<file path="config.mk">
export PLATFORM = asap7
export DESIGN_NAME = alu_req_arbiter
export DESIGN_NICKNAME = d
export VERILOG_FILES = /design/src/rtl/alu_pkg.sv /design/src/rtl/alu_core.sv /design/src/rtl/alu_req_arbiter.sv
export SDC_FILE = /design/constraint.sdc
export NUM_CORES = 1
export LEC_CHECK = 0
export ABC_AREA = 1
export BUFFER_PORTS_ARGS = -buffer_cell BUFx2_ASAP7_75t_R
export CAP_MARGIN = 20
export CELL_PAD_IN_SITES_DETAIL_PLACEMENT = 1
export CELL_PAD_IN_SITES_GLOBAL_PLACEMENT = 1
export CORE_MARGIN = 1
export CORE_UTILIZATION = 40
export CORNER = TC
export DETAILED_ROUTE_END_ITERATION = 8
export PLACE_DENSITY_LB_ADDON = 0.1
export SKIP_LAST_GASP = 1
export SLEW_MARGIN = 10
export SYNTH_ARGS = -nofsm -noshare
export SYNTH_HDL_FRONTEND = slang
export SYNTH_SLANG_ARGS = --single-unit
</file>
<file path="constraint.sdc">
# times in ps, capacitances in fF
create_clock -name clk -period 1261 [get_ports clk]
set_input_delay 126.1 -clock clk [delete_from_list [all_inputs] [get_ports clk]]
set_output_delay 126.1 -clock clk [all_outputs]
set_load 0.5 [all_outputs]
</file>
<file path="src/rtl/alu_pkg.sv">
// Purpose: shared opcodes, FSM state encoding and default width for the
//          two-requester ALU arbiter and its combinational core.
// Contents: WIDTH_DEF, OP_* opcodes, state_t, is_shift_op().
package alu_pkg;

  localparam int unsigned WIDTH_DEF = 32;

  localparam logic [2:0] OP_NOT = 3'b000;
  localparam logic [2:0] OP_AND = 3'b001;
  localparam logic [2:0] OP_OR  = 3'b010;
  localparam logic [2:0] OP_XOR = 3'b011;
  localparam logic [2:0] OP_ADD = 3'b100;
  localparam logic [2:0] OP_SUB = 3'b101;
  localparam logic [2:0] OP_SHL = 3'b110;
  localparam logic [2:0] OP_SHR = 3'b111;

  typedef enum logic [1:0] {
    ST_IDLE  = 2'd0,
    ST_EXEC  = 2'd1,
    ST_SHIFT = 2'd2,
    ST_HOLD  = 2'd3
  } state_t;

  // Shifts are the only ops handled by the bit-serial sequencer.
  function automatic logic is_shift_op(input logic [2:0] op);
    return op[2] & op[1];
  endfunction

endpackage

</file>
<file path="src/rtl/alu_core.sv">
// Purpose: combinational ALU for the single-cycle ops (NOT/AND/OR/XOR/ADD/SUB).
// Ports:
//   i_op     opcode
//   i_a/i_b  operands
//   o_result result (A passes through for shift opcodes, unused by the top)
//   o_carry  carry out of ADD, borrow of SUB (A<B unsigned), else 0
module alu_core
  import alu_pkg::*;
#(
  parameter int unsigned WIDTH = WIDTH_DEF
) (
  input  logic [2:0]       i_op,
  input  logic [WIDTH-1:0] i_a,
  input  logic [WIDTH-1:0] i_b,
  output logic [WIDTH-1:0] o_result,
  output logic             o_carry
);

  logic [WIDTH:0] w_wide;

  // ADD/SUB are evaluated one bit wider so the top bit is carry/borrow.
  always_comb begin
    w_wide   = '0;
    o_result = '0;
    o_carry  = 1'b0;
    case (i_op)
      OP_NOT: o_result = ~i_a;
      OP_AND: o_result = i_a & i_b;
      OP_OR:  o_result = i_a | i_b;
      OP_XOR: o_result = i_a ^ i_b;
      OP_ADD: begin
        w_wide   = {1'b0, i_a} + {1'b0, i_b};
        o_result = w_wide[WIDTH-1:0];
        o_carry  = w_wide[WIDTH];
      end
      OP_SUB: begin
        w_wide   = {1'b0, i_a} - {1'b0, i_b};
        o_result = w_wide[WIDTH-1:0];
        o_carry  = w_wide[WIDTH];
      end
      default: o_result = i_a;
    endcase
  end

endmodule

</file>
<file path="src/rtl/alu_req_arbiter.sv">
// Purpose: shares one ALU between two requesters with round-robin grant.
//          Single-cycle ops go through alu_core; shifts are sequenced one bit
//          per cycle. The result is registered and held until accepted.
// Ports:
//   clk, rst_n                 clock, async active-low reset
//   in{0,1}_valid/ready        request handshake (ready is combinational)
//   in{0,1}_op/_a/_b           request payload
//   out_valid/out_ready        result handshake
//   out_data/out_id            result and issuing requester
//   out_zero/out_carry         result flags
module alu_req_arbiter
  import alu_pkg::*;
#(
  parameter int unsigned WIDTH = WIDTH_DEF
) (
  input  logic             clk,
  input  logic             rst_n,
  input  logic             in0_valid,
  output logic             in0_ready,
  input  logic [2:0]       in0_op,
  input  logic [WIDTH-1:0] in0_a,
  input  logic [WIDTH-1:0] in0_b,
  input  logic             in1_valid,
  output logic             in1_ready,
  input  logic [2:0]       in1_op,
  input  logic [WIDTH-1:0] in1_a,
  input  logic [WIDTH-1:0] in1_b,
  output logic             out_valid,
  input  logic             out_ready,
  output logic [WIDTH-1:0] out_data,
  output logic             out_id,
  output logic             out_zero,
  output logic             out_carry
);

  localparam int unsigned SHW = $clog2(WIDTH);

  state_t           r_state;
  state_t           w_next_state;
  logic             r_last_grant;
  logic [2:0]       r_op;
  logic [WIDTH-1:0] r_a;
  logic [WIDTH-1:0] r_b;
  logic             r_id;
  logic [WIDTH-1:0] r_work;
  logic [SHW-1:0]   r_count;

  logic             w_any_valid;
  logic             w_grant_id;
  logic [2:0]       w_in_op;
  logic [WIDTH-1:0] w_in_a;
  logic [WIDTH-1:0] w_in_b;
  logic             w_accept;
  logic             w_load_exec;
  logic             w_load_shift;
  logic             w_shift_step;
  logic             w_release;
  logic [WIDTH-1:0] w_alu_res;
  logic             w_alu_carry;

  // Round-robin: on a tie the requester that did not win last time is granted.
  assign w_any_valid = in0_valid | in1_valid;
  assign w_grant_id  = (in0_valid & in1_valid) ? ~r_last_grant : in1_valid;
  assign w_in_op     = w_grant_id ? in1_op : in0_op;
  assign w_in_a      = w_grant_id ? in1_a  : in0_a;
  assign w_in_b      = w_grant_id ? in1_b  : in0_b;

  alu_core #(.WIDTH(WIDTH)) u_alu_core (
    .i_op     (r_op),
    .i_a      (r_a),
    .i_b      (r_b),
    .o_result (w_alu_res),
    .o_carry  (w_alu_carry)
  );

  // State register.
  always_ff @(posedge clk or negedge rst_n) begin
    if (!rst_n) r_state <= ST_IDLE;
    else        r_state <= w_next_state;
  end

  // Next-state logic.
  always_comb begin
    w_next_state = r_state;
    case (r_state)
      ST_IDLE:  if (w_any_valid) w_next_state = is_shift_op(w_in_op) ? ST_SHIFT : ST_EXEC;
      ST_EXEC:  w_next_state = ST_HOLD;
      ST_SHIFT: if (r_count == '0) w_next_state = ST_HOLD;
      ST_HOLD:  if (out_ready) w_next_state = ST_IDLE;
      default:  w_next_state = ST_IDLE;
    endcase
  end

  // Output / control strobes decoded from the current state.
  always_comb begin
    in0_ready    = 1'b0;
    in1_ready    = 1'b0;
    w_accept     = 1'b0;
    w_load_exec  = 1'b0;
    w_load_shift = 1'b0;
    w_shift_step = 1'b0;
    w_release    = 1'b0;
    case (r_state)
      ST_IDLE: begin
        w_accept  = w_any_valid;
        in0_ready = w_any_valid & ~w_grant_id;
        in1_ready = w_any_valid & w_grant_id;
      end
      ST_EXEC: w_load_exec = 1'b1;
      ST_SHIFT: begin
        if (r_count == '0) w_load_shift = 1'b1;
        else               w_shift_step = 1'b1;
      end
      ST_HOLD: w_release = out_ready;
      default: ;
    endcase
  end

  // Request capture and bit-serial shift datapath.
  always_ff @(posedge clk or negedge rst_n) begin
    if (!rst_n) begin
      r_last_grant <= 1'b1;
      r_op         <= '0;
      r_a          <= '0;
      r_b          <= '0;
      r_id         <= 1'b0;
      r_work       <= '0;
      r_count      <= '0;
    end else if (w_accept) begin
      r_op         <= w_in_op;
      r_a          <= w_in_a;
      r_b          <= w_in_b;
      r_id         <= w_grant_id;
      r_last_grant <= w_grant_id;
      r_work       <= w_in_a;
      r_count      <= w_in_b[SHW-1:0];
    end else if (w_shift_step) begin
      // op[0] selects direction: 0 = left, 1 = logical right.
      r_work  <= r_op[0] ? (r_work >> 1) : (r_work << 1);
      r_count <= r_count - SHW'(1);
    end
  end

  // Result register; held until the consumer takes it.
  always_ff @(posedge clk or negedge rst_n) begin
    if (!rst_n) begin
      out_valid <= 1'b0;
      out_data  <= '0;
      out_id    <= 1'b0;
      out_zero  <= 1'b0;
      out_carry <= 1'b0;
    end else if (w_load_exec) begin
      out_valid <= 1'b1;
      out_data  <= w_alu_res;
      out_id    <= r_id;
      out_zero  <= (w_alu_res == '0);
      out_carry <= w_alu_carry;
    end else if (w_load_shift) begin
      out_valid <= 1'b1;
      out_data  <= r_work;
      out_id    <= r_id;
      out_zero  <= (r_work == '0);
      out_carry <= 1'b0;
    end else if (w_release) begin
      out_valid <= 1'b0;
    end
  end

endmodule

</file>
---- Word-level counts from Yosys, hierarchy flattened ----
Cells that the tools add are included.
operators by class
  add/subtract/negate cells ............... 3
  eq/ne operators ......................... 11
  multiplexer cells ....................... 36
  bitwise gates (word level) .............. 11
  reductions and logical operators ........ 9
operators by type and width
  operator                                           count
  2-to-1 mux 32 bit                                  7
  one-hot mux 32 bit (6 select lines)                1
  zero test 32 bit                                   2
  adder 32 x 32 -> 33 bit                            1
  subtractor 32 x 32 -> 33 bit                       1
  bitwise AND 32 bit                                 1
  NOT 32 bit                                         1
  OR 32 bit                                          1
  bitwise XOR 32 bit                                 1
  2-to-1 mux 1 bit                                   19
  2-to-1 mux 5 bit                                   2
  2-to-1 mux 2 bit                                   4
  one-hot mux 2 bit (4 select lines)                 1
  == test 3 x 2 -> 1 bit (second input constant)     2
  == test 3 bit (second input constant)              2
  inequality test 2 bit (second input constant)      3
  zero test 5 bit                                    1
  subtractor 5 x 1 -> 5 bit (second input constant)  1
  bitwise AND 1 bit                                  4
  == test 2 bit (second input constant)              2
  nonzero test 2 bit                                 2
  == test 3 x 1 -> 1 bit (second input constant)     1
  zero test 3 bit                                    1
  2-to-1 mux 3 bit                                   1
  7 further kinds                                    8
word-level totals
  bits in registers ....................... 144
  bits of input ports ..................... 139
  output and inout port bits .............. 38
  logic and storage cells ................. 83

---- Depth between registers and ports, before layout ----
  word-level depth ........................ 7
  gate-level depth with buffers ........... 20
  depth with buffers taken out ............ 19

---- Cells and area by module ----
Synthesis repeated with hierarchy kept, for this count alone.
unflattened totals
  cells, all modules ...................... 2176
  area total of the unflattened synthesis .. 243.923 um^2
by module, submodules not included
  module           times used  cells each  area an instance (um^2)
  alu_req_arbiter  1           975         127.371
  alu_core         1           1201        116.553

---- Least setup slack after synthesis ----
No wires, ideal clock.
  path type ............................... register to register
  start point ............................. register r_a[0]
  end point ............................... register out_zero
  library setup time ...................... 21.9 ps
  data arrival time ....................... 403.1 ps
  data required time ...................... 1239.1 ps
  slack ................................... 836.0 ps
  stages on the path, launching flop included .. 19
  path buffers ............................ 1
  period minus slack after synthesis ...... 425.0 ps
  path through ............................ DFFASRHQNx1 BUFx3 INVx2 NOR2x1 FAx1 INVx1 NOR2x1 OAI21x1 NOR2x1 NOR2x1 XOR2x2 OAI21x1 AOI21x1 NAND2x1 NOR2x1 NAND3x2 NOR3x1 NAND2x1 AOI21x1
between the ends
  cells in the longest elaborated chain, start to end .. 4
  elaborated cells on any way between the ends .. 9
ends and longest elaborated chain
  element                                               line                    text
  from (decl)                                           alu_req_arbiter.sv:42   logic [WIDTH-1:0] r_a;
  from (signal assigned)                                alu_req_arbiter.sv:131  r_a <= w_in_a;
  subtractor 32 x 32 -> 33 bit (tied with other cells)  alu_core.sv:37          w_wide = {1'b0, i_a} - {1'b0, i_b};
  one-hot mux 32 bit (6 select lines) (*)               alu_core.sv:26          case (i_op)
  zero test 32 bit (*)                                  alu_req_arbiter.sv:156  out_zero <= (w_alu_res == '0);
  2-to-1 mux 1 bit (*)                                  alu_req_arbiter.sv:152  end else if (w_load_exec) begin
  to (signal assigned)                                  alu_req_arbiter.sv:156
  to (signal assigned)                                  alu_req_arbiter.sv:162  out_zero <= (r_work == '0);
  to (decl)                                             alu_req_arbiter.sv:32   output logic out_zero,
Mark *: on every way between the ends. The rest lies on a longest branch, timed or not.
A chain may end at the register's enable or synchronous reset.

---- Final worst setup path ----
  start point ............................. register r_state[0]
  end point ............................... output port in0_ready
between the ends
  cells in the longest elaborated chain, start to end .. 2
ends and longest elaborated chain
  element                 line                    text
  from (decl)             alu_req_arbiter.sv:38   state_t r_state;
  from (signal assigned)  alu_req_arbiter.sv:79   else r_state <= w_next_state;
  zero test 2 bit         alu_req_arbiter.sv:103  case (r_state)
  2-to-1 mux 1 bit        alu_req_arbiter.sv:103
  to (decl)               alu_req_arbiter.sv:19   output logic in0_ready,
No other way between the ends.

==> impl_results.md <==
* CTS tree: done
* Fill count at 3832
* Setup Viol. Count Final at 0
* Min Clock Period, post-route at 549.7 ps
* Critical Path RT at 1135 ps
* RSZ-0062 raised after global routing: no
* P&R area growth vs syn at 10.48%
* Num CTS Buffers at 17
* Postcts setup bufs at 0
* Cell count after synthesis at 1937
* Fin crit share at 43.60%
* Wire length per cell at 3.175 um
* Post-CTS resize count at 0
* CP Capture Type: output pin
* Die area at 659.1 um^2
* Fmax at 1.819 GHz
* Final Worst Setup Slack at 711.3 ps
* Syn Std Cell Area at 224.2 um^2
* Buf/Inv on CP at 2
* Grt ovf at 0
* Worst slew pin tran at 261.9 ps
* Number of global-route vias before repair at 17610
* Hold Path Class: primary input to async pin
* WL M3 at 3833 um
* Buffers on Ports at 176
* Max Cap Violations at 0
* Sequential share of the synthesized area at 24.35%
* Crit Path Max Fanout at 37
* HPWL after DPL at 5929 um
* GR Util All Layers at 13.65%
* Post-synthesis cell type count at 44
* CP max stage delay at 103 ps
* Core Area at 554.3 um^2
* DR iter-0 viols at 408
* Mean Syn Cell Area at 0.1157 um^2
* Setup TNS at 0 ps
* Clock latency on the worst-skew pair at 84 ps
* Critical Path AT at 424 ps
* Routed via count at 18920
* Outcome: complete, no violations
* CP delay by family, top: simple AND/OR/NAND/NOR gates
* Starting Density at 40.44%
* Clock Sinks at 144
* First-pass GRT wire length at 10890 um
* Crit start category: register
* Clock Path Buffers at 2
* CTS H-tree lvls at 4
* Share of cells above drive strength 1 at 22.48%
* Final Hold Fails at 0
* Largest net degree at the start of global routing at 100
* Final wirelength at 7515 um
* DRC at 0
* Die Height at 25.67 um
* CP Class: register to output pin
* Dpl ws at 733.1 ps
* Final ANT Viol Nets at 0
* Detail-routed via count per cell at 7.994
* Rel. slew slack at 18.15%
* Most frequent cells in the layout: 260 x INVx1, 259 x AO21x1, 241 x NOR2x1, 180 x NAND2x1, 176 x BUFx2
* Gpl congestion at 0.6090
* DRT Pass-1 Iters at 4
* M4 wire len at 602 um
* Ant diodes at 0
* DIE WIDTH at 25.67 um
* Nets at 2322
* IO Pins at 177
* Synth Register Bits at 144
* Critical path's slowest cell: DFFASRHQNx1
* CTS Root Cell: BUFx8
* Hold_buf cts at 0
* Reg clk slew, reported paths at 13 ps
* CP Cell Sequence: INVx1, OR3x1, NOR2x1, BUFx2
* Yosys warns at 1
* Slew Limit Fails at 0
* M2 wire length at 2873 um
* Leading cell type in the layout, fill and taps excluded: INVx1
* Row cnt at 87
* Clock skew at 7.735 ps
-- synth_stat cells (all sizes together) --
cell,n,area share (%)
AND2,89,3.5
AND3,17,0.66
AND4,8,0.36
AND5,4,0.21
AO21,259,10
AO22,17,1.0
AO221,31,2.0
AO32,46,2.4
AOI21,139,7.2
AOI211,4,0.31
AOI22,4,0.26
AOI221,7,0.64
BUF,109,4.1
DFFASRHQN,144,24
FA,2,0.18
INV,272,5.4
MAJ,4,0.23
NAND2,199,8.3
NAND3,17,1.3
NOR2,257,10
NOR3,12,0.92
OA21,58,2.6
OA211,5,0.26
OAI21,137,7.1
OAI22,5,0.33
OR2,3,0.12
OR3,18,0.70
OR4,2,0.091
TIEHI,1,0.020
XNOR2,26,1.9
XOR2,41,2.9
-- metal layers --
layer	part of all wire, %	GRT usage [%]	vias to the layer above
M1	-	-	6786
M2	38	30.53	10910
M3	51	29.22	1071
M4	8.0	3.312	158
M5	2.7	2.960	0
M6	0	0	0
M7	0	0	-
-- metrics by stage --
stage | hold slack, ps | instance area [um^2] | instances | utilization, %
after floorplan | 54.74 | 230.4 | 2080 | -
after global placement | 56.98 | 240.5 | 2336 | 43.38
after detailed placement | 57.52 | 240.5 | 2336 | 43.38
after CTS | 54.83 | 247.7 | 2367 | 44.68
after global routing | 52.03 | 247.7 | 2367 | 44.68
final | 53.14 | 247.7 | 2367 | 44.68
-- cell type report --
class / count / area [um^2] / share of cell area [%]
Clock buffer: 25 / 6.663 / 2.690
Clock inverter: 6 / 0.5395 / 0.2178
Inverter: 272 / 12.07 / 4.874
Multi-Input combinational cell: 1411 / 148.2 / 59.84
Sequential cell: 144 / 54.59 / 22.04
Tap cell: 174 / 5.074 / 2.049
Tie cell: 144 / 6.299 / 2.543
Timing Repair Buffer: 191 / 14.23 / 5.746
-- cells by family (layout without fill, tap and decap cells) --
kind of cell	Yosys count	after routing	share of synthesized area [%]
adder cells (fa/ha/maj)	6	6	0.4162
other	1	144	0.01951
AO/OA/AOI/OAI	712	712	34.31
XOR/XNOR	67	67	4.819
buffers and inverters	381	494	9.521
flip-flops	144	144	24.35
AND/OR/NAND/NOR	626	626	26.57
-- state kept, by name, summed over array words and instances (netlist names), 2 cells and up --
signal    cells
r_b          32
r_work       32
r_count       5
r_state       2
r_a          32
r_op          3
out_data     32
-- path summary, 6_finish.rpt --
| path | from | end | slack [ps] | cells after the start |
|---|---|---|---|---|
| setup / recovery | r_state[0] | in0_ready | 711 | 4 |
| hold / removal | rst_n | r_work[25] | 53 | 1 |
| setup reg to reg | r_op[1] | out_zero | 721 | 15 |
| hold reg to reg | out_data[6] | out_data[6] | 57 | 1 |
| max in group asynchronous | rst_n | r_last_grant | 1006 | 2 |
| min in group clk | out_data[6] | out_data[6] | 57 | 1 |
Power is left out: the tool's default activity adds up to more than one toggle a clock period on the data nets, which glitch-free logic cannot reach.
